This run uses the IHP SG13G2 PDK with a modified .lib file. The gates' delay, capacitance and power values were changed, so the results differ from those of the original IHP SG13G2. The other PDK files (.lef, .gds, wire RC) are unchanged.

### src/rtl/seg7_scan_driver.sv
// seg7_scan_driver
//   Multiplexed driver for a common-anode seven-segment display. Advances one
//   digit per rising edge of the divided 1 kHz clock, blanks every digit for
//   BLANK_CYCLES after each digit change to suppress ghosting, and shows digits
//   decoded from a snapshot of the inputs taken at the start of every frame.
//
// Ports
//   CLK       system clock (rising edge)
//   RST_N     asynchronous active-low reset
//   CLK_1K    divided scan clock, asynchronous; synchronised internally
//   VALUE     packed hex digits, VALUE[3:0] = digit 0 (rightmost)
//   DP        per-digit decimal-point request, active-high
//   LZ_BLANK  leading-zero blanking enable
//   SEG_N     segments g..a, active-low
//   DP_N      decimal point, active-low
//   AN_N      anode enables, active-low, one-hot-low or all high
//   FRAME     one-cycle pulse when digit 0 of a new frame is selected
module seg7_scan_driver #(
  parameter int NUM_DIGITS   = 4,
  parameter int BLANK_CYCLES = 50
) (
  input  logic                    CLK,
  input  logic                    RST_N,
  input  logic                    CLK_1K,
  input  logic [4*NUM_DIGITS-1:0] VALUE,
  input  logic [NUM_DIGITS-1:0]   DP,
  input  logic                    LZ_BLANK,
  output logic [6:0]              SEG_N,
  output logic                    DP_N,
  output logic [NUM_DIGITS-1:0]   AN_N,
  output logic                    FRAME
);
  localparam int IW = (NUM_DIGITS > 1) ? $clog2(NUM_DIGITS) : 1;
  localparam int CW = $clog2(BLANK_CYCLES + 1);
  localparam logic [IW-1:0] LAST_IDX   = IW'(NUM_DIGITS - 1);
  localparam logic [CW-1:0] BLANK_LOAD = CW'(BLANK_CYCLES - 1);

  typedef enum logic [1:0] {WAIT, BLANK, SHOW} state_t;

  // Active-high g..a pattern for one hex nibble.
  function automatic logic [6:0] hex_to_seg(input logic [3:0] n);
    case (n)
      4'h0: hex_to_seg = 7'h3F;  4'h1: hex_to_seg = 7'h06;
      4'h2: hex_to_seg = 7'h5B;  4'h3: hex_to_seg = 7'h4F;
      4'h4: hex_to_seg = 7'h66;  4'h5: hex_to_seg = 7'h6D;
      4'h6: hex_to_seg = 7'h7D;  4'h7: hex_to_seg = 7'h07;
      4'h8: hex_to_seg = 7'h7F;  4'h9: hex_to_seg = 7'h6F;
      4'hA: hex_to_seg = 7'h77;  4'hB: hex_to_seg = 7'h7C;
      4'hC: hex_to_seg = 7'h39;  4'hD: hex_to_seg = 7'h5E;
      4'hE: hex_to_seg = 7'h79;  default: hex_to_seg = 7'h71;
    endcase
  endfunction

  // Synchroniser + edge detector as one shift register:
  // [0]=sync1, [1]=sync2, [2]=previous sync2.
  logic [2:0] sync_pipe;
  logic       tick;

  always_ff @(posedge CLK or negedge RST_N)
    if (!RST_N) sync_pipe <= '0;
    else        sync_pipe <= {sync_pipe[1:0], CLK_1K};

  assign tick = sync_pipe[1] & ~sync_pipe[2];

  state_t                  state, state_d;
  logic [CW-1:0]           cnt, cnt_d;
  logic [IW-1:0]           idx, idx_d;
  logic [4*NUM_DIGITS-1:0] sh_val, sh_val_d;
  logic [NUM_DIGITS-1:0]   sh_dp, sh_dp_d;
  logic                    sh_lz, sh_lz_d;
  logic                    snap;

  // Next state. A tick always wins: it advances the digit and (re)starts the
  // blank interval, whatever state we are in.
  always_comb begin
    state_d = state;
    cnt_d   = cnt;
    idx_d   = idx;
    snap    = 1'b0;
    if (tick) begin
      state_d = BLANK;
      cnt_d   = BLANK_LOAD;
      idx_d   = (idx == LAST_IDX) ? '0 : idx + 1'b1;
      snap    = (idx == LAST_IDX);
    end else if (state == BLANK) begin
      if (cnt == '0) state_d = SHOW;
      else           cnt_d   = cnt - 1'b1;
    end
  end

  assign sh_val_d = snap ? VALUE    : sh_val;
  assign sh_dp_d  = snap ? DP       : sh_dp;
  assign sh_lz_d  = snap ? LZ_BLANK : sh_lz;

  // Outputs are computed from the next-state values so the registered
  // outputs line up with the state they belong to.
  logic [6:0]            seg_n_d;
  logic                  dp_n_d;
  logic [NUM_DIGITS-1:0] an_n_d;
  logic [3:0]            nib;
  logic                  upper_zero, lz_hit;

  always_comb begin
    nib        = sh_val_d[4*int'(idx_d) +: 4];
    upper_zero = 1'b1;
    lz_hit     = 1'b0;
    // Walk from the leftmost digit down; a digit is blanked when it and every
    // digit to its left are zero. Digit 0 is never reached, so never blanked.
    for (int i = NUM_DIGITS - 1; i >= 1; i--) begin
      upper_zero = upper_zero & (sh_val_d[4*i +: 4] == 4'h0);
      if (int'(idx_d) == i) lz_hit = upper_zero;
    end
    lz_hit = lz_hit & sh_lz_d;

    seg_n_d = 7'h7F;
    dp_n_d  = 1'b1;
    an_n_d  = '1;
    if (state_d == SHOW) begin
      an_n_d  = ~(NUM_DIGITS'(1) << idx_d);
      seg_n_d = lz_hit ? 7'h7F : ~hex_to_seg(nib);
      dp_n_d  = ~sh_dp_d[idx_d];
    end
  end

  always_ff @(posedge CLK or negedge RST_N)
    if (!RST_N) begin
      state  <= WAIT;
      cnt    <= '0;
      idx    <= LAST_IDX;
      sh_val <= '0;
      sh_dp  <= '0;
      sh_lz  <= 1'b0;
      SEG_N  <= 7'h7F;
      DP_N   <= 1'b1;
      AN_N   <= '1;
      FRAME  <= 1'b0;
    end else begin
      state  <= state_d;
      cnt    <= cnt_d;
      idx    <= idx_d;
      sh_val <= sh_val_d;
      sh_dp  <= sh_dp_d;
      sh_lz  <= sh_lz_d;
      SEG_N  <= seg_n_d;
      DP_N   <= dp_n_d;
      AN_N   <= an_n_d;
      FRAME  <= snap;
    end

endmodule

### config.mk
export PLATFORM = ihp-sg13g2
export DESIGN_NAME = seg7_scan_driver
export DESIGN_NICKNAME = d
export VERILOG_FILES = /design/src/rtl/seg7_scan_driver.sv
export SDC_FILE = /design/constraint.sdc
export NUM_CORES = 1
export LEC_CHECK = 0
export ABC_AREA = 1
export BUFFER_PORTS_ARGS = -buffer_cell sg13g2_buf_4
export CAP_MARGIN = 20
export CORE_MARGIN = 24
export CORE_UTILIZATION = 62
export CTS_BUF_LIST = sg13g2_buf_8 sg13g2_buf_16
export DETAILED_ROUTE_END_ITERATION = 10
export GPL_ROUTABILITY_DRIVEN = 0
export LIB_FILES = /design/modified/sg13g2_stdcell_typ_1p20V_25C.lib
export PLACE_DENSITY = 0.93
export SLEW_MARGIN = 30
export SYNTH_ARGS = -nofsm -noshare
export SYNTH_HDL_FRONTEND = slang
export SYNTH_SLANG_ARGS = --single-unit
### constraint.sdc
create_clock -name CLK -period 3.55 [get_ports CLK]
set_clock_uncertainty 0.1 [all_clocks]
set_input_delay 1.065 -clock CLK [delete_from_list [all_inputs] [get_ports CLK]]
set_output_delay 1.065 -clock CLK [all_outputs]
set_load 0.005 [all_outputs]
### ihp-sg13g2_excerpts/config.mk
# From ihp-sg13g2/config.mk (excerpt)
# The design's config.mk overrides what is set with ?=.
export DONT_USE_CELLS += \
sg13g2_lgcp_1 \
sg13g2_sighold \
sg13g2_slgcp_1 \
sg13g2_dfrbp_2
export MIN_ROUTING_LAYER    ?= Metal2
export MAX_ROUTING_LAYER    ?= Metal5
### ihp-sg13g2_excerpts/tech.lef
# From ihp-sg13g2/lef/sg13g2_tech.lef (excerpt)
LAYER Metal1
  TYPE ROUTING ;
  DIRECTION HORIZONTAL ;
  PITCH 0.42 ;
  WIDTH 0.16 ;
END Metal1
LAYER Metal2
  TYPE ROUTING ;
  DIRECTION VERTICAL ;
  PITCH 0.48 ;
  WIDTH 0.20 ;
END Metal2
LAYER Metal3
  TYPE ROUTING ;
  DIRECTION HORIZONTAL ;
  PITCH 0.42 ;
  WIDTH 0.20 ;
END Metal3
LAYER Metal4
  TYPE ROUTING ;
  DIRECTION VERTICAL ;
  PITCH 0.48 ;
  WIDTH 0.20 ;
END Metal4
LAYER Metal5
  TYPE ROUTING ;
  DIRECTION HORIZONTAL ;
  PITCH 0.42 ;
  WIDTH 0.20 ;
END Metal5
# From ihp-sg13g2/lef/sg13g2_stdcell.lef (excerpt)
SITE CoreSite
  CLASS CORE ;
  SIZE 0.48 BY 3.78 ;
END CoreSite
### ihp-sg13g2_excerpts/setRC.tcl
# From ihp-sg13g2/setRC.tcl (excerpt)
# kohm/um and pF/um, for estimates until the routed wires are extracted.
set_layer_rc -layer Metal2 -resistance 2.53519E-03 -capacitance 1.69121E-04
set_layer_rc -layer Metal3 -resistance 1.54329E-03 -capacitance 1.82832E-04
set_layer_rc -layer Metal4 -resistance 6.31424E-04 -capacitance 1.66454E-04
set_layer_rc -layer Metal5 -resistance 6.84051E-04 -capacitance 8.57431E-05
set_wire_rc -signal -resistance 2.07259E-03 -capacitance 1.73072E-04
set_wire_rc -clock -resistance 2.48603E-03 -capacitance 1.44812E-04
### ihp-sg13g2_excerpts/modified/cells.lib
/* modified .lib: these are not the original PDK's values */
/* An excerpt, not the whole library; the values are the modified ones that the flow read. It holds,
   for a selection of cell families, the type with the most total area after synthesis of run 1. It
   also covers part of the worst setup path after synthesis of run 1. Some of that path's arcs have
   their delay table, with only the index points near the path's slews and loads. Further tables are
   examples, with their first few index points only. Everything else is left out. */
/* /design/modified/sg13g2_stdcell_typ_1p20V_25C.lib (modified) */
library (sg13g2_stdcell_typ_1p20V_25C) {
  delay_model : table_lookup;
  capacitive_load_unit (1,pf);
  leakage_power_unit : "1pW";
  time_unit : "1ns";
  voltage_unit : "1V";
  nom_voltage : 1.2;
  power_lut_template (POWER_7x7ds1) {
    variable_1 : input_transition_time;
    variable_2 : total_output_net_capacitance;
  }
  lu_table_template (TIMING_DELAY_7x7ds1) {
    variable_1 : input_net_transition;
    variable_2 : total_output_net_capacitance;
  }
  power_lut_template (passive_POWER_7x1ds1) {
    variable_1 : input_transition_time;
  }
  cell (sg13g2_a21oi_1) {
    area : 9.072;
    cell_leakage_power : 164.847;
    pin (Y) {
      direction : "output";
      function : "!((A1*A2)+B1)";
      max_capacitance : 0.3;
      timing () {
        related_pin : "A1";
        timing_sense : negative_unate;
        timing_type : combinational;
        cell_rise (TIMING_DELAY_7x7ds1) {
          index_1 ("0.0186, 0.0966");
          index_2 ("0.001, 0.0234");
          values ( \
            "0.0614524, 0.234101", \
            "0.0951686, 0.276622" \
          );
        }
      }
    }
    pin (A1) {
      direction : "input";
      capacitance : 0.00295364;
    }
    pin (A2) {
      direction : "input";
      capacitance : 0.0029885;
    }
    pin (B1) {
      direction : "input";
      capacitance : 0.00282072;
    }
  }
  cell (sg13g2_buf_16) {
    area : 45.36;
    cell_leakage_power : 1329.97;
    pin (X) {
      direction : "output";
      function : "A";
      max_capacitance : 4.8;
      timing () {
        related_pin : "A";
        timing_sense : positive_unate;
        timing_type : combinational;
        cell_rise (TIMING_DELAY_7x7ds1) {
          index_1 ("0.0186, 0.0966, 0.174");
          index_2 ("0.001, 0.3744, 0.624");
          values ( \
            "0.0414175, 0.0961571, 0.128762", \
            "0.0692714, 0.124894, 0.157431", \
            "0.0873392, 0.144454, 0.176846" \
          );
        }
      }
    }
    pin (A) {
      direction : "input";
      capacitance : 0.0158564;
    }
  }
  cell (sg13g2_dfrbpq_1) {
    area : 48.9888;
    cell_leakage_power : 801.51;
    pin (Q) {
      direction : "output";
      function : "IQ";
      max_capacitance : 0.3;
      timing () {
        related_pin : "CLK";
        timing_sense : non_unate;
        timing_type : rising_edge;
        cell_rise (TIMING_DELAY_7x7ds1) {
          index_1 ("0.0186, 0.0966");
          index_2 ("0.001, 0.0234, 0.039");
          values ( \
            "0.118797, 0.168383, 0.201303", \
            "0.147351, 0.197374, 0.230382" \
          );
        }
      }
    }
    pin (CLK) {
      direction : "input";
      capacitance : 0.00301895;
      internal_power () {
        rise_power (passive_POWER_7x1ds1) {
          index_1 ("0.0186, 0.0966, 0.174");
          values ( \
            "0.00950025, 0.00916803, 0.00919073" \
          );
        }
      }
    }
    pin (D) {
      direction : "input";
      capacitance : 0.00154739;
    }
    pin (RESET_B) {
      direction : "input";
      capacitance : 0.00554446;
    }
    ff (IQ,IQN) {
      clear : "RESET_B'";
      clocked_on : "CLK";
      next_state : "D";
    }
  }
  cell (sg13g2_inv_1) {
    area : 5.4432;
    cell_leakage_power : 107.105;
    pin (Y) {
      direction : "output";
      function : "!(A)";
      max_capacitance : 0.3;
      timing () {
        related_pin : "A";
        timing_sense : negative_unate;
        timing_type : combinational;
        cell_rise (TIMING_DELAY_7x7ds1) {
          index_1 ("0.0186, 0.0966");
          index_2 ("0.001, 0.0234, 0.039");
          values ( \
            "0.0265285, 0.109517, 0.165297", \
            "0.0513851, 0.164319, 0.222321" \
          );
        }
      }
      internal_power () {
        related_pin : "A";
        rise_power (POWER_7x7ds1) {
          index_1 ("0.0186, 0.0966");
          index_2 ("0.001, 0.0234, 0.039");
          values ( \
            "0.00177649, 0.00228446, 0.00227748", \
            "0.00177597, 0.00200169, 0.00209139" \
          );
        }
      }
    }
    pin (A) {
      direction : "input";
      capacitance : 0.00249468;
    }
  }
  cell (sg13g2_mux2_1) {
    area : 18.144;
    cell_leakage_power : 241.412;
    pin (X) {
      direction : "output";
      function : "(!S*A0)+(S*A1)";
      max_capacitance : 0.3;
      timing () {
        related_pin : "A0";
        timing_sense : positive_unate;
        timing_type : combinational;
        cell_rise (TIMING_DELAY_7x7ds1) {
          index_1 ("0.0186, 0.0966, 0.174");
          index_2 ("0.001, 0.0234, 0.039");
          values ( \
            "0.074652, 0.141382, 0.183326", \
            "0.108209, 0.175254, 0.217289", \
            "0.131045, 0.198933, 0.241104" \
          );
        }
      }
    }
    pin (A0) {
      direction : "input";
      capacitance : 0.00311422;
    }
    pin (A1) {
      direction : "input";
      capacitance : 0.00323076;
    }
    pin (S) {
      direction : "input";
      capacitance : 0.00565635;
    }
  }
  cell (sg13g2_nand2_1) {
    area : 7.2576;
    cell_leakage_power : 120.243;
    pin (Y) {
      direction : "output";
      function : "!(A*B)";
      max_capacitance : 0.3;
      timing () {
        related_pin : "A";
        timing_sense : negative_unate;
        timing_type : combinational;
        cell_fall (TIMING_DELAY_7x7ds1) {
          index_1 ("0.0186, 0.0966");
          index_2 ("0.001, 0.0234");
          values ( \
            "0.023215, 0.0955893", \
            "0.040757, 0.127511" \
          );
        }
      }
      internal_power () {
        related_pin : "B";
        rise_power (POWER_7x7ds1) {
          index_1 ("0.0186, 0.0966");
          index_2 ("0.001, 0.0234, 0.039");
          values ( \
            "0.00237851, 0.00255841, 0.00252831", \
            "0.00219249, 0.00239242, 0.00239876" \
          );
        }
      }
    }
    pin (A) {
      direction : "input";
      capacitance : 0.00253962;
    }
    pin (B) {
      direction : "input";
      capacitance : 0.00262075;
    }
  }
  cell (sg13g2_nand2_2) {
    area : 10.8864;
    pin (Y) {
      direction : "output";
      function : "!(A*B)";
      max_capacitance : 0.6;
      timing () {
        related_pin : "A";
        timing_sense : negative_unate;
        timing_type : combinational;
        cell_fall (TIMING_DELAY_7x7ds1) {
          index_1 ("0.0186, 0.0966, 0.174");
          index_2 ("0.001, 0.0468");
          values ( \
            "0.0213744, 0.098935", \
            "0.0374714, 0.130811", \
            "0.0465537, 0.158499" \
          );
        }
      }
    }
    pin (A) {
      direction : "input";
      capacitance : 0.00492063;
    }
    pin (B) {
      direction : "input";
      capacitance : 0.00502755;
    }
  }
  cell (sg13g2_nand3_1) {
    area : 9.072;
    pin (Y) {
      direction : "output";
      function : "!(A*B*C)";
      max_capacitance : 0.3;
      timing () {
        related_pin : "B";
        timing_sense : negative_unate;
        timing_type : combinational;
        cell_fall (TIMING_DELAY_7x7ds1) {
          index_1 ("0.0186, 0.0966");
          index_2 ("0.001, 0.0234, 0.039");
          values ( \
            "0.0410524, 0.145255, 0.216866", \
            "0.0610617, 0.17176, 0.243732" \
          );
        }
      }
    }
    pin (A) {
      direction : "input";
      capacitance : 0.0025342;
    }
    pin (B) {
      direction : "input";
      capacitance : 0.00264835;
    }
    pin (C) {
      direction : "input";
      capacitance : 0.00262167;
    }
  }
  cell (sg13g2_nor2_1) {
    area : 7.2576;
    cell_leakage_power : 116.093;
    pin (Y) {
      direction : "output";
      function : "!(A+B)";
      max_capacitance : 0.3;
      timing () {
        related_pin : "A";
        timing_sense : negative_unate;
        timing_type : combinational;
        cell_rise (TIMING_DELAY_7x7ds1) {
          index_1 ("0.0186, 0.0966, 0.174");
          index_2 ("0.001, 0.0234");
          values ( \
            "0.0578881, 0.238625", \
            "0.0905426, 0.281575", \
            "0.108286, 0.31905" \
          );
        }
      }
    }
    pin (A) {
      direction : "input";
      capacitance : 0.0026758;
    }
    pin (B) {
      direction : "input";
      capacitance : 0.00256877;
    }
  }
  cell (sg13g2_o21ai_1) {
    area : 9.072;
    cell_leakage_power : 139.304;
    pin (Y) {
      direction : "output";
      function : "!((A1+A2)*B1)";
      max_capacitance : 0.3;
      timing () {
        related_pin : "A1";
        timing_sense : negative_unate;
        timing_type : combinational;
        cell_rise (TIMING_DELAY_7x7ds1) {
          index_1 ("0.0186, 0.0966, 0.174");
          index_2 ("0.001, 0.0234");
          values ( \
            "0.0474575, 0.158775", \
            "0.0676973, 0.181783", \
            "0.0808576, 0.201473" \
          );
        }
      }
    }
    pin (A1) {
      direction : "input";
      capacitance : 0.00289953;
    }
    pin (A2) {
      direction : "input";
      capacitance : 0.00287292;
    }
    pin (B1) {
      direction : "input";
      capacitance : 0.00276028;
    }
  }
  cell (sg13g2_or2_1) {
    area : 9.072;
    cell_leakage_power : 102.257;
    pin (X) {
      direction : "output";
      function : "(A+B)";
      max_capacitance : 0.3;
      timing () {
        related_pin : "A";
        timing_sense : positive_unate;
        timing_type : combinational;
        cell_rise (TIMING_DELAY_7x7ds1) {
          index_1 ("0.0186, 0.0966, 0.174");
          index_2 ("0.001, 0.0234, 0.039");
          values ( \
            "0.0411477, 0.0893089, 0.121015", \
            "0.0682772, 0.11682, 0.148565", \
            "0.0857728, 0.134951, 0.166666" \
          );
        }
      }
    }
    pin (A) {
      direction : "input";
      capacitance : 0.00232062;
    }
    pin (B) {
      direction : "input";
      capacitance : 0.00215929;
    }
  }
  cell (sg13g2_xnor2_1) {
    area : 14.5152;
    cell_leakage_power : 264.883;
    pin (Y) {
      direction : "output";
      function : "!(A^B)";
      max_capacitance : 0.3;
      timing () {
        related_pin : "A";
        timing_sense : non_unate;
        timing_type : combinational;
        cell_rise (TIMING_DELAY_7x7ds1) {
          index_1 ("0.0186, 0.0966");
          index_2 ("0.001, 0.0234");
          values ( \
            "0.0435169, 0.149132", \
            "0.0655502, 0.174866" \
          );
        }
      }
    }
    pin (A) {
      direction : "input";
      capacitance : 0.00466609;
    }
    pin (B) {
      direction : "input";
      capacitance : 0.0042233;
    }
  }
}
(results with the modified .lib)
== Word-level counts from Yosys, hierarchy flattened ==
Memories as Yosys holds them, arrays and structs flattened.
Index checks and enable logic that the tools add are counted.

* Memories kept: 1
* Logic and storage cells: 60
* Output and inout bits: 13
* Input bits: 24
* Register bits: 47
* Bits in read-only memories: 112

* Muxes and demuxes: 22
* Reduce and logical (&&, ||, !) cells: 6
* Add/subtract/negate cells: 2
* Order comparisons: 1
* Shifts and indexed selects: 2
* Equal/unequal tests: 7
* Bitwise logic cells: 8

{| class="wikitable"
|+ Memories
! name !! depth !! bits a word !! rd ports !! clocked after memory_dff !! wr ports !! RTL line !! source
|-
| (no name shown) || 16 || 7 || 1 || 0 || 0 || 42 || <nowiki>case (n)</nowiki>
|}

{| class="wikitable"
|+ Operators with widths
! cell !! count
|-
| $mux 7 || 3
|-
| $mux 6 || 3
|-
| $mux 16 || 1
|-
| $shiftx 16x5->4 || 1
|-
| $logic_not 4->1 || 3
|-
| $mux 2 || 5
|-
| $eq 2x2->1 const B || 4
|-
| $mux 4 || 2
|-
| $mux 1 || 7
|-
| $not 7->7 || 1
|-
| $logic_not 6->1 || 1
|-
| $sub 6x1->6 const B || 1
|-
| $and 1x1->1 || 4
|-
| $eq 2x1->1 const B || 2
|-
| $not 4->4 || 1
|-
| $shl 1x2->4 const A || 1
|-
| $lt 2x3->1 const B || 1
|-
| $add 2x1->2 const B || 1
|-
| $bmux 1 s2 || 1
|-
| $ne 2x2->1 const B || 1
|-
| $not 1->1 || 2
|-
| $reduce_and 2->1 || 1
|-
| $reduce_bool 2->1 || 1
|}

== Logic depth before layout (Yosys ltp) ==
Gate-level depths: netlist of run 1.

* Depth after elaboration: 11
* Gate-level depth with buffers: 19
* Depth with buffers taken out: 18

== Worst setup path before layout of run 1 ==
No wires, ideal clock.

* Kind: input to register
* Start point: input VALUE[9]
* End point: register SEG_N[1]
* Data arrival time: 1.595 ns
* Setup time: 0.087 ns
* Stages: 11
* Path buffers: 0
* Data required time: 3.363 ns
* Setup slack: 1.768 ns
* Path through: inv_1 nand3_1 nand2_2 o21ai_1 nor2_1 nand2_2 nand2_1 nand2_2 o21ai_1 nand2_1 inv_2

* Cells in the longest elaborated chain, start to end: 8
* Elaborated cells on any way between the ends: 13
* Classes of those cells: shift: 1; mux: 6; bitwise: 4; reduce/logical: 1; memory: 1

{| class="wikitable"
|+ RTL lines
! element !! RTL line !! source
|-
| start: declaration || 25 || <nowiki>input logic [4*NUM_DIGITS-1:0] VALUE,</nowiki>
|-
| $mux 16 * || 91 || <nowiki>assign sh_val_d = snap ? VALUE : sh_val;</nowiki>
|-
| branches (longest 5 deep; another with $mem_v2 16x7) || n/a ||
|-
| $mux 7 * || 120 || <nowiki>seg_n_d = lz_hit ? 7'h7F : ~hex_to_seg(nib);</nowiki>
|-
| $mux 7 * || 118 || <nowiki>if (state_d == SHOW) begin</nowiki>
|-
| end signal: assignment || 144 || <nowiki>SEG_N <= seg_n_d;</nowiki>
|-
| end: declaration || 28 || <nowiki>output logic [6:0] SEG_N,</nowiki>
|}

Every way passes the cells marked *. The select of a mux whose other input is x is not followed.
A chain may end at the register's enable or synchronous reset.

== Worst setup path in the final report of run 1 ==
* Start point: input VALUE[15]
* End point: register SEG_N[3]

* Cells in the longest elaborated chain, start to end: 8
* Elaborated cells on any way between the ends: 14
* Classes of those cells: shift: 1; mux: 7; bitwise: 4; reduce/logical: 1; memory: 1

{| class="wikitable"
|+ RTL lines
! element !! RTL line
|-
| $mux 16 * || 91
|-
| branches (longest 5 deep; another with $mem_v2 16x7) || n/a
|-
| $mux 7 * || 120
|-
| $mux 7 * || 118
|}

Marked as above.

== Use of the excerpt's cells after synthesis of run 1 ==
{| class="wikitable"
|+ Cells by type
! cell type !! count !! area (µm²)
|-
| dfrbpq_1 || 47 || 2302.5
|-
| nand2_1 || 75 || 544.3
|-
| inv_1 || 68 || 370.1
|-
| o21ai_1 || 32 || 290.3
|-
| nand3_1 || 29 || 263.1
|-
| nand2_2 || 17 || 185.1
|-
| buf_16 || 2 || 90.7
|-
| mux2_1 || 3 || 54.4
|-
| or2_1 || 4 || 36.3
|-
| nor2_1 || 4 || 29.0
|-
| a21oi_1 || 2 || 18.1
|-
| xnor2_1 || 1 || 14.5
|-
| other types (12) || 34 || 361.1
|-
| total || 318 || 4559.6
|}

== Cell delays on the worst setup path before layout of run 1 ==
No wires, ideal clock.

* Kind: input to register
* Input arrival: 1.0650 ns

{| class="wikitable"
|+ Arcs
! cell type !! arc !! transitions !! slew at the input (ns) !! output load (pF) !! cell delay (ns) !! arrival at the output (ns)
|-
| inv_1 || A -> Y || fall -> rise || 0.0000 || 0.0027 || 0.0265 || 1.0915
|-
| nand3_1 || B -> Y || rise -> fall || 0.0202 || 0.0048 || 0.0593 || 1.1508
|-
| nand2_2 || A -> Y || fall -> rise || 0.0530 || 0.0082 || 0.0313 || 1.1821
|-
| o21ai_1 || A2 -> Y || rise -> fall || 0.0255 || 0.0052 || 0.0419 || 1.2240
|-
| nor2_1 || A -> Y || fall -> rise || 0.0379 || 0.0076 || 0.1198 || 1.3438
|-
| nand2_2 || A -> Y || rise -> fall || 0.1144 || 0.0071 || 0.0526 || 1.3964
|-
| nand2_1 || A -> Y || fall -> rise || 0.0386 || 0.0076 || 0.0374 || 1.4338
|-
| nand2_2 || A -> Y || rise -> fall || 0.0404 || 0.0053 || 0.0336 || 1.4674
|-
| o21ai_1 || A1 -> Y || fall -> rise || 0.0251 || 0.0026 || 0.0570 || 1.5244
|-
| nand2_1 || A -> Y || rise -> fall || 0.0447 || 0.0048 || 0.0424 || 1.5668
|-
| inv_2 || A -> Y || fall -> rise || 0.0342 || 0.0015 || 0.0282 || 1.5950
|}

* Data arrival time: 1.5950 ns
* Data required time: 3.3626 ns
* Setup slack: 1.7676 ns

(results with the modified .lib)
==> results of run 1 <==
==> critical path: stages <==
cell and delay, ns:
buf_4 0.04, inv_1 0.05, nand3_1 0.06, nand2_1 0.04
nand2_1 0.04, inv_1 0.06, nand3_1 0.06, inv_1 0.06
nand3_1 0.08, nand2_1 0.04, inv_2 0.07, nand2_1 0.04
inv_2 0.03, nand2_2 0.02, inv_2 0.03
==> metal layers <==
layer	track usage	vias to the layer above	wire (µm)
Metal3	0.08556	89	2895
Metal4	0.002084	2	420
Metal5	0	-	11
Metal1	-	1106	-
Metal2	0.1810	864	4420
==> report_power, final <==
part	total [W]	switching [W]	internal [W]
sequential	0.000833	0.0000391	0.000794
clock	0.000288	0.000126	0.000162
combinational	0.000547	0.000317	0.000231
total	0.00167	0.000482	0.00119
==> cells in the final DEF, fill, tap and decap left out, types with 5 or more instances in the layout <==
cell,count
inv_2,9
dfrbpq_1,47
nand2b_1,5
nand2_2,17
o21ai_1,32
buf_8,9
inv_1,69
nand3_1,29
nand2_1,75
buf_4,36
buf_1,15
==> area by class of cell <==
cell class                      count  area [µm²]  area share
Clock inverter                      1       5.443    0.001040
Multi-Input combinational cell    182        1604      0.3064
Sequential cell                    47        2302      0.4399
Timing Repair Buffer               51       631.4      0.1206
Clock buffer                        9       212.3     0.04055
Inverter                           81       479.0     0.09151
==> path summary, 6_finish.rpt <==
path / start / endpoint / slack (ns) / depth (start not counted)
max: VALUE[15] / SEG_N[3]$_DFF_PN1_ / 1.70 / 15
min: sync_pipe[0]$_DFF_PN0_ / sync_pipe[1]$_DFF_PN0_ / 0.05 / 0
max reg2reg: sync_pipe[2]$_DFF_PN0_ / SEG_N[4]$_DFF_PN1_ / 1.98 / 17
min reg2reg: sync_pipe[0]$_DFF_PN0_ / sync_pipe[1]$_DFF_PN0_ / 0.05 / 0
max in group asynchronous: RST_N / AN_N[1]$_DFF_PN1_ / 1.86 / 4
min in group asynchronous: RST_N / sh_val[9]$_DFF_PN0_ / 0.99 / 1
==> sequential cells by signal, indices dropped and copies added, names as in the netlist, 2 cells and up <==
register	flops
sh_val	16
SEG_N	7
cnt	6
AN_N	4
sh_dp	4
sync_pipe	3
idx	2
state	2
==> logic make-up (layout without fill, tap and decap cells) <==
group / Yosys count / after routing / synth area share
AO/OA/AOI/OAI: 35 / 35 / 0.07043
XOR/XNOR: 1 / 1 / 0.003183
buffers and inverters: 89 / 142 / 0.1433
flip-flops: 47 / 47 / 0.5050
multiplexers: 3 / 3 / 0.01194
AND/OR/NAND/NOR: 143 / 143 / 0.2662
==> metrics by stage <==
| stage | setup WS, ns | cell area, µm² | instances | total power (W) | util |
|---|---|---|---|---|---|
| after CTS | 1.708 | 5235 | 371 | 0.001672 | 0.7367 |
| final | 1.702 | 5235 | 371 | 0.001669 | 0.7367 |
| after floorplan | 1.768 | 4560 | 318 | 0.001258 | - |
| after global routing | 1.612 | 5235 | 371 | 0.001778 | 0.7367 |
| after detailed placement | 1.593 | 5017 | 361 | 0.001366 | 0.7061 |
| after global placement | 1.659 | 5017 | 361 | 0.001344 | 0.7061 |
==> impl_metrics.tcl, run 1 <==
set metrics [dict create \
    drv_fanout 0 \
    drive_gt1_frac 0.2102 \
    tap_cells 0 \
    fillers 318 \
    slew_violations 0 \
    synthFlopType "dfrbpq_1" \
    cts_hold_buf 0 \
    die_h_um 133.8 \
    cts_root_buffer "buf_8" \
    hold_violations 0 \
    postCtsSetupRepairBufs 0 \
    drc 0 \
    clock_tree.htree_level_count 3 \
    cts.repair.resized 0 \
    die_w_um 133.8 \
    yosys-top-cells-area "dfrbpq_1, nand2_1, inv_1" \
    setup_viol_count_final 0 \
    overflow 0 \
    worst_setup_path_end_kind "flip-flop" \
    core_mm2 0.007105 \
    rsz0062_at_grt "false" \
    drt_pass1_iterations 4 \
    maxSlewHeadroom 0.9184 \
    antennaDiodeCount 0 \
    synth_top_area_cell "dfrbpq_1" \
    area_growth_syn_to_layout_pct 14.80 \
    critPathArrivalTime_ns 1.79 \
    grt_usage 0.06419 \
    fin_crit_sh 0.5207 \
    hold_slack_ns 0.04617 \
    power.leakage_nw 175.3 \
    path_class "in2reg" \
    clk_latency_ns 0.12 \
    period_minus_slack_ns 1.848 \
    dieArea_mm2 0.01789 \
    start_kind "input pin" \
    portBuffers 36 \
    grt_max_degree 9 \
    antenna_found_initial 0 \
    fmax_mhz 541.0 \
    vias_per_cell 5.555 \
    synth_top_area_frac 0.5050 \
    finalSetupTns_ns 0 \
    syn_inst 318 \
    worstPathRequired_ns 3.49 \
    path_clk_slew_ns 0.02 \
    cap_violations 0 \
    status "complete, no violations" \
    cts_max_path_buffers 2 \
    cts_buffers 9 \
    synth_nets 342 \
    ys_seq_elements 47 \
    start_util 0.6417 \
    drt_wl_total_mm 7.747 \
    syn_area_per_cell_um2 14.34 \
    synth-seq-area-share 0.5050 \
    worst_pin_slew_ns 0.2046 \
    dp_hpwl_mm 5.909 \
    tritoncts "done" \
    rows 22 \
    grt_pass1_wl_mm 12.62 \
    ios 37 \
    wire_per_inst_um 20.88 \
    hp-class "reg2reg" \
    synthTopCellsByCount "nand2_1, inv_1, dfrbpq_1" \
    grt_pass1_vias 1998 \
    first_iter_violations 213 \
    synth.cell_area_mm2 0.004560 \
    crit_fanout 6 \
    ant_nets 0 \
    ys.warnings.count 1 \
    synth_most_common_cell "nand2_1" \
    vdd_drop_max_mv 3.555 \
    p_per_area_mw_per_mm2 318.8 \
    routed-via-count 2061 \
    numClockSinks 47 \
    ys_types 24 \
    layout.nets 396 \
]
Note: power is estimated with default switching activity, not from simulation.
==> run 2, diff against run 1 <==
--- a/config.mk
+++ b/config.mk
@@ -5,16 +5,16 @@
 export SDC_FILE = /design/constraint.sdc
 export NUM_CORES = 1
 export LEC_CHECK = 0
-export ABC_AREA = 1
+export ABC_AREA = 0
 export BUFFER_PORTS_ARGS = -buffer_cell sg13g2_buf_4
 export CAP_MARGIN = 20
 export CORE_MARGIN = 24
-export CORE_UTILIZATION = 62
+export CORE_UTILIZATION = 51
 export CTS_BUF_LIST = sg13g2_buf_8 sg13g2_buf_16
 export DETAILED_ROUTE_END_ITERATION = 10
 export GPL_ROUTABILITY_DRIVEN = 0
 export LIB_FILES = /design/modified/sg13g2_stdcell_typ_1p20V_25C.lib
-export PLACE_DENSITY = 0.93
+export PLACE_DENSITY = 0.84
 export SLEW_MARGIN = 30
 export SYNTH_ARGS = -nofsm -noshare
 export SYNTH_HDL_FRONTEND = slang
==> constraint.sdc (replaced) <==
create_clock -name CLK -period 1.7 [get_ports CLK]
set_clock_uncertainty 0.1 [all_clocks]
set_input_delay 0.51 -clock CLK [delete_from_list [all_inputs] [get_ports CLK]]
set_output_delay 0.51 -clock CLK [all_outputs]
set_load 0.005 [all_outputs]
(results with the modified .lib)
==> impl_metrics.tcl, run 2 <==
set metrics [dict create \
    status "complete, no violations" \
    drc 0 \
    clk_latency_ns 0.12 \
    postCtsSetupRepairBufs 0 \
    p_seq_frac 0.492 \
    mostFrequentLayoutCells "dfrbpq_1, buf_4, mux2_1, buf_1, inv_1" \
    drt_wl_total_mm 6.910 \
    wire_per_inst_um 25.78 \
    drv_fanout 0 \
    switchingPower_w 0.001065 \
    reg_top3 "sh_val x16, SEG_N x7, cnt x6" \
    portBuffers 36 \
    grt_pass1_wl_mm 10.90 \
    synth.cell_area_mm2 0.004075 \
    worst_pin_slew_ns 0.2987 \
    antenna_found_initial 0 \
    finalSetupTns_ns 0 \
    path_clk_slew_ns 0.02 \
    critPathArrivalTime_ns 1.45 \
    grt_pass1_vias 1729 \
    synth-seq-area-share 0.5650 \
    synthTopCellsByCount "dfrbpq_1, mux2_1, inv_1" \
    antennaDiodeCount 0 \
    clkPwrFrac 0.157 \
    synth_nets 229 \
    p_per_area_mw_per_mm2 775.4 \
    path_class "reg2reg" \
    rows 22 \
    ios 37 \
    fin_crit_sh 0.9108 \
    grt_max_degree 9 \
    rsz0062_at_grt "false" \
    drive_gt1_frac 0.1791 \
    cts_buffers 9 \
    maxSlewHeadroom 0.8809 \
    numClockSinks 47 \
    p_total_w 0.003825 \
    hold_violations 0 \
    tap_cells 0 \
    vdd_drop_max_mv 9.737 \
    start_kind "flip-flop" \
    setup_viol_count_final 0 \
    fmax_mhz 645.8 \
    final_common_cell "dfrbpq_1" \
    core_mm2 0.007425 \
    die_h_um 137.4 \
    cts_hold_buf 0 \
    p_comb_frac 0.351 \
    ant_nets 0 \
    cts.repair.resized 0 \
    p_int_w 0.002760 \
    largest_reg_flops 16 \
    p_sw_frac 0.2785 \
    layout.nets 293 \
    drt_pass1_iterations 4 \
    cap_violations 0 \
    syn_inst 205 \
    top_register "sh_val" \
    cts_max_path_buffers 2 \
    hp-class "reg2reg" \
    slew_violations 0 \
    synthFlopType "dfrbpq_1" \
    first_iter_violations 72 \
    routed-via-count 1653 \
    period_minus_slack_ns 1.548 \
    power.leakage_nw 196.5 \
    vias_per_cell 6.168 \
    worstPathRequired_ns 1.60 \
    yosys-top-cells-area "dfrbpq_1, mux2_1, a21oi_1" \
    ys_types 25 \
    cts_root_buffer "buf_8" \
    fillers 369 \
    synth_top_area_frac 0.5650 \
    die_w_um 137.4 \
    synth_top_area_cell "dfrbpq_1" \
    dp_hpwl_mm 5.322 \
    clock_tree.htree_level_count 3 \
    dieArea_mm2 0.01888 \
    ys.warnings.count 1 \
    syn_area_per_cell_um2 19.88 \
    overflow 0 \
    crit_fanout 5 \
    start_util 0.5489 \
    worst_setup_path_end_kind "flip-flop" \
    grt_usage 0.05195 \
    tritoncts "done" \
    synth_most_common_cell "dfrbpq_1" \
    area_growth_syn_to_layout_pct 21.06 \
    ys_seq_elements 47 \
]
[run 2: cell count changes after synthesis, sizes merged, moves of 4 or more]
cell	delta
nand2	-82
inv	-62
mux2	+29
nand3	-26
o21ai	-26
a21oi	+11
nor2b	+9
a221oi	+8
nor2	+7
nor3	+7
and2	+4
nand4	-4
[run 2: cells by family (layout without fill, tap and decap cells)]
logic type                count (synthesis)  after routing  synth area share
DFF                                      47             47            0.5650
AOI/OAI and AO/OA                        30             30           0.07923
and+or+nand+nor                          61             61            0.1336
buffers and inverters                    28             91           0.04319
xor gates and xnor gates                  5              5           0.01781
muxes                                    34             34            0.1612
[run 2: power groups by stage]
stage / combinational (W) / sequential [W] / clock [W]
6_report: 0.00134 / 0.00188 / 0.000601
5_1_grt: 0.00147 / 0.00192 / 0.000642
2_1_floorplan: 0.00103 / 0.00180 / 0
4_1_cts: 0.00133 / 0.00188 / 0.000610
3_3_place_gp: 0.00127 / 0.00187 / 0
3_5_place_dp: 0.00132 / 0.00188 / 0
[run 2: final timing paths]
path | from | to | slack, ns | cells past startpoint
max | sync_pipe[1]$_DFF_PN0_ | SEG_N[1]$_DFF_PN1_ | 0.15 | 7
min | sync_pipe[0]$_DFF_PN0_ | sync_pipe[1]$_DFF_PN0_ | 0.05 | 0
max reg2reg | sync_pipe[1]$_DFF_PN0_ | SEG_N[1]$_DFF_PN1_ | 0.15 | 7
min reg2reg | sync_pipe[0]$_DFF_PN0_ | sync_pipe[1]$_DFF_PN0_ | 0.05 | 0
max in group asynchronous | RST_N | AN_N[2]$_DFF_PN1_ | 0.73 | 3
min in group asynchronous | RST_N | sh_val[5]$_DFF_PN0_ | 0.44 | 1
[run 2: layer usage]
| metal | routed length (µm) | global-route usage | vias to the layer above |
|---|---|---|---|
| Metal2 | 3681 | 0.1301 | 745 |
| Metal4 | 123 | 0.0009563 | 0 |
| Metal5 | 0 | 0 | - |
| Metal3 | 3106 | 0.08228 | 24 |
| Metal1 | - | - | 884 |
[run 2: layout make-up]
class                      count  area, µm²  area share
clock buffer                   9      212.3     0.04303
clock inverter                 1      5.443    0.001103
inverter                      19      103.4     0.02096
multi-input combinational    130       1597      0.3236
sequential                    47       2302      0.4667
timing repair buffer          62      713.1      0.1445
[run 2: critical path: stages, from the launching register on]
cell and delay [ns]:
dfrbpq_1 0.15, nor2b_1 0.18, xnor2_1 0.10, a221oi_1 0.27
and2_1 0.23, nor2_1 0.09, a21o_1 0.16, a221oi_1 0.17
[run 2: through the flow]
stage / cell area (µm²) / instances / util / hold WS [ns] / setup WS, ns
CTS: 4933 / 268 / 0.6645 / 0.04828 / 0.1499
floorplan: 4075 / 205 / - / 0.03892 / 0.1355
finish: 4933 / 268 / 0.6645 / 0.04639 / 0.1516
global route: 4933 / 268 / 0.6645 / 0.05325 / 0.02780
global placement: 4716 / 258 / 0.6351 / 0.04151 / 0.06925
detailed placement: 4716 / 258 / 0.6351 / 0.04286 / 0.04380
==> run 3, diff against run 2 <==
--- a/config.mk
+++ b/config.mk
@@ -13,9 +13,11 @@
 export CTS_BUF_LIST = sg13g2_buf_8 sg13g2_buf_16
 export DETAILED_ROUTE_END_ITERATION = 10
 export GPL_ROUTABILITY_DRIVEN = 0
+export HOLD_SLACK_MARGIN = 0.12
 export LIB_FILES = /design/modified/sg13g2_stdcell_typ_1p20V_25C.lib
 export PLACE_DENSITY = 0.84
 export SLEW_MARGIN = 30
 export SYNTH_ARGS = -nofsm -noshare
 export SYNTH_HDL_FRONTEND = slang
 export SYNTH_SLANG_ARGS = --single-unit
+export TNS_END_PERCENT = 1
(results with the modified .lib)
==> impl_metrics.tcl, run 3 (synthesis gave the netlist of run 2 again) <==
set metrics [dict create \
    numClockSinks 47 \
    start_kind "flip-flop" \
    slew_violations 0 \
    ios 37 \
    p_sw_frac 0.2783 \
    utilization 0.6689 \
    p_per_area_mw_per_mm2 770.7 \
    vdd_drop_max_mv 9.742 \
    first_iter_violations 70 \
    p_seq_frac 0.491 \
    p_int_w 0.002762 \
    critical_path.cell_chain "nor2b_1 -> xnor2_1 -> a221oi_1 -> and2_1 -> nor2_1 -> a21o_1 -> a221oi_1" \
    area_growth_syn_to_layout_pct 21.86 \
    die_h_um 137.4 \
    grt_max_degree 9 \
    power.leakage_nw 195.4 \
    hold_slack_ns 0.1359 \
    worst_pin_slew_ns 0.2958 \
    metal4_length_um 164 \
    period_minus_slack_ns 1.543 \
    top_register "sh_val" \
    tritoncts "done" \
    drive_gt1_frac 0.1778 \
    fillers 366 \
    cts_buffers 9 \
    vias_per_cell 6.141 \
    dp_cells 258 \
    p_total_w 0.003827 \
    critPathArrivalTime_ns 1.44 \
    dieArea_mm2 0.01888 \
    largest_reg_flops 16 \
    fin_crit_sh 0.9076 \
    layout.nets 295 \
    cpMostUsedCell "a221oi_1" \
    wire_per_inst_um 25.88 \
    grt_usage 0.05268 \
    metal3WireLength_mm 3.134 \
    worstReg2RegStart "sync_pipe[1]$_DFF_PN0_" \
    stdcell_count 270 \
    reg2regPathDepth 7 \
    ant_nets 0 \
    worstPathRequired_ns 1.60 \
    switchingPower_w 0.001065 \
    portBuffers 36 \
    drt_wl_total_mm 6.988 \
    rsz0062_at_grt "false" \
    cap_violations 0 \
    clkPwrFrac 0.157 \
    hp-class "reg2reg" \
    timing.rr.end "SEG_N[1]$_DFF_PN1_" \
    cts_root_buffer "buf_8" \
    drv_fanout 0 \
    crit_buf_inv 0 \
    worst_setup_path_end_kind "flip-flop" \
    die_w_um 137.4 \
    dp_hpwl_mm 5.322 \
    hp-start "cnt[5]$_DFFE_PN0P_" \
    overflow 0 \
    drc 0 \
    fmax_mhz 648.2 \
    start_util 0.5489 \
    grt_pass1_vias 1734 \
    r2r_slack_ns 0.16 \
    hold-path-endpoint "cnt[5]$_DFFE_PN0P_" \
    slowest_stage "a221oi_1" \
    clk_latency_ns 0.12 \
    rows 22 \
    mostFrequentLayoutCells "dfrbpq_1, buf_4, mux2_1, buf_1, inv_1" \
    drt_pass1_iterations 4 \
    status "complete, no violations" \
    antennaDiodeCount 0 \
    reg_top3 "sh_val x16, SEG_N x7, cnt x6" \
    setup_viol_count_final 0 \
    cpPeakStageDelay_ns 0.27 \
    clock_tree.htree_level_count 3 \
    tap_cells 0 \
    path_clk_slew_ns 0.02 \
    cts_max_path_buffers 2 \
    hold_violations 0 \
    finalSetupTns_ns 0 \
    routed-via-count 1658 \
    p_comb_frac 0.352 \
    final_common_cell "dfrbpq_1" \
    antenna_found_initial 0 \
    grt_pass1_wl_mm 11.05 \
    path_class "reg2reg" \
    crit_family "compound AO/OA/AOI/OAI gates" \
    crit_fanout 5 \
    maxSlewHeadroom 0.8820 \
    wl_metal2_mm 3.689 \
    core_mm2 0.007425 \
    holdPathStages 2 \
]
==> run 3: cell types whose count changed in the layout (fill, tap and decap cells not counted), sizes merged <==
cell         before  now
dlygate4sd3       0    2
==> run 3: power groups by stage <==
stage          Clock, W  Combinational [W]  Sequential (W)
2_1_floorplan         0            0.00103         0.00180
3_3_place_gp          0            0.00127         0.00187
3_5_place_dp          0            0.00132         0.00188
4_1_cts        0.000610            0.00133         0.00188
5_1_grt        0.000642            0.00147         0.00192
6_report       0.000602            0.00135         0.00188
==> run 3: worst max-delay path by stage <==
stage	from	end	slack [ns]	depth (start not counted)
global route	sync_pipe[1]$_DFF_PN0_	SEG_N[0]$_DFF_PN1_	0.03	7
CTS	sync_pipe[1]$_DFF_PN0_	SEG_N[1]$_DFF_PN1_	0.15	7
global placement	VALUE[1]	SEG_N[2]$_DFF_PN1_	0.07	8
floorplan	VALUE[1]	SEG_N[1]$_DFF_PN1_	0.14	6
finish	sync_pipe[1]$_DFF_PN0_	SEG_N[1]$_DFF_PN1_	0.16	7
detailed placement	VALUE[3]	SEG_N[1]$_DFF_PN1_	0.04	6
==> run 3: metal layers <==
metal   share of wire  vias up  GRT usage
Metal1              -      889          -
Metal2           0.53      744     0.1324
Metal3           0.45       25    0.08301
Metal4          0.023        0  0.0009563
Metal5              0        -          0
==> run 3: layout make-up <==
type	count	area (µm²)	share of cell area
multi-input cells	130	1597	0.3215
inverters	19	103.4	0.02083
clock buffers	9	212.3	0.04275
flip-flops and latches	47	2302	0.4636
repair buffers	64	745.7	0.1502
clock inverters	1	5.443	0.001096
==> run 3: metrics by stage <==
step           cell area (µm²)  worst slack, ns
2_1_floorplan             4075           0.1355
3_3_place_gp              4716          0.06925
3_5_place_dp              4716          0.04380
4_1_cts                   4966           0.1545
5_1_grt                   4966          0.02861
6_report                  4966           0.1572
==> run 3: worst min-delay path, stage by stage, from the launching register on <==
cell	delay, ns
dfrbpq_1	0.13
inv_1	0.04
o21ai_1	0.04
==> run 3: what timing repair did <==
action                                 4_1_cts  5_1_grt
endpoints found under the hold margin        2        0
gates resized for setup                      0        0
setup buffers                                0        0
hold buffers                                 2        0
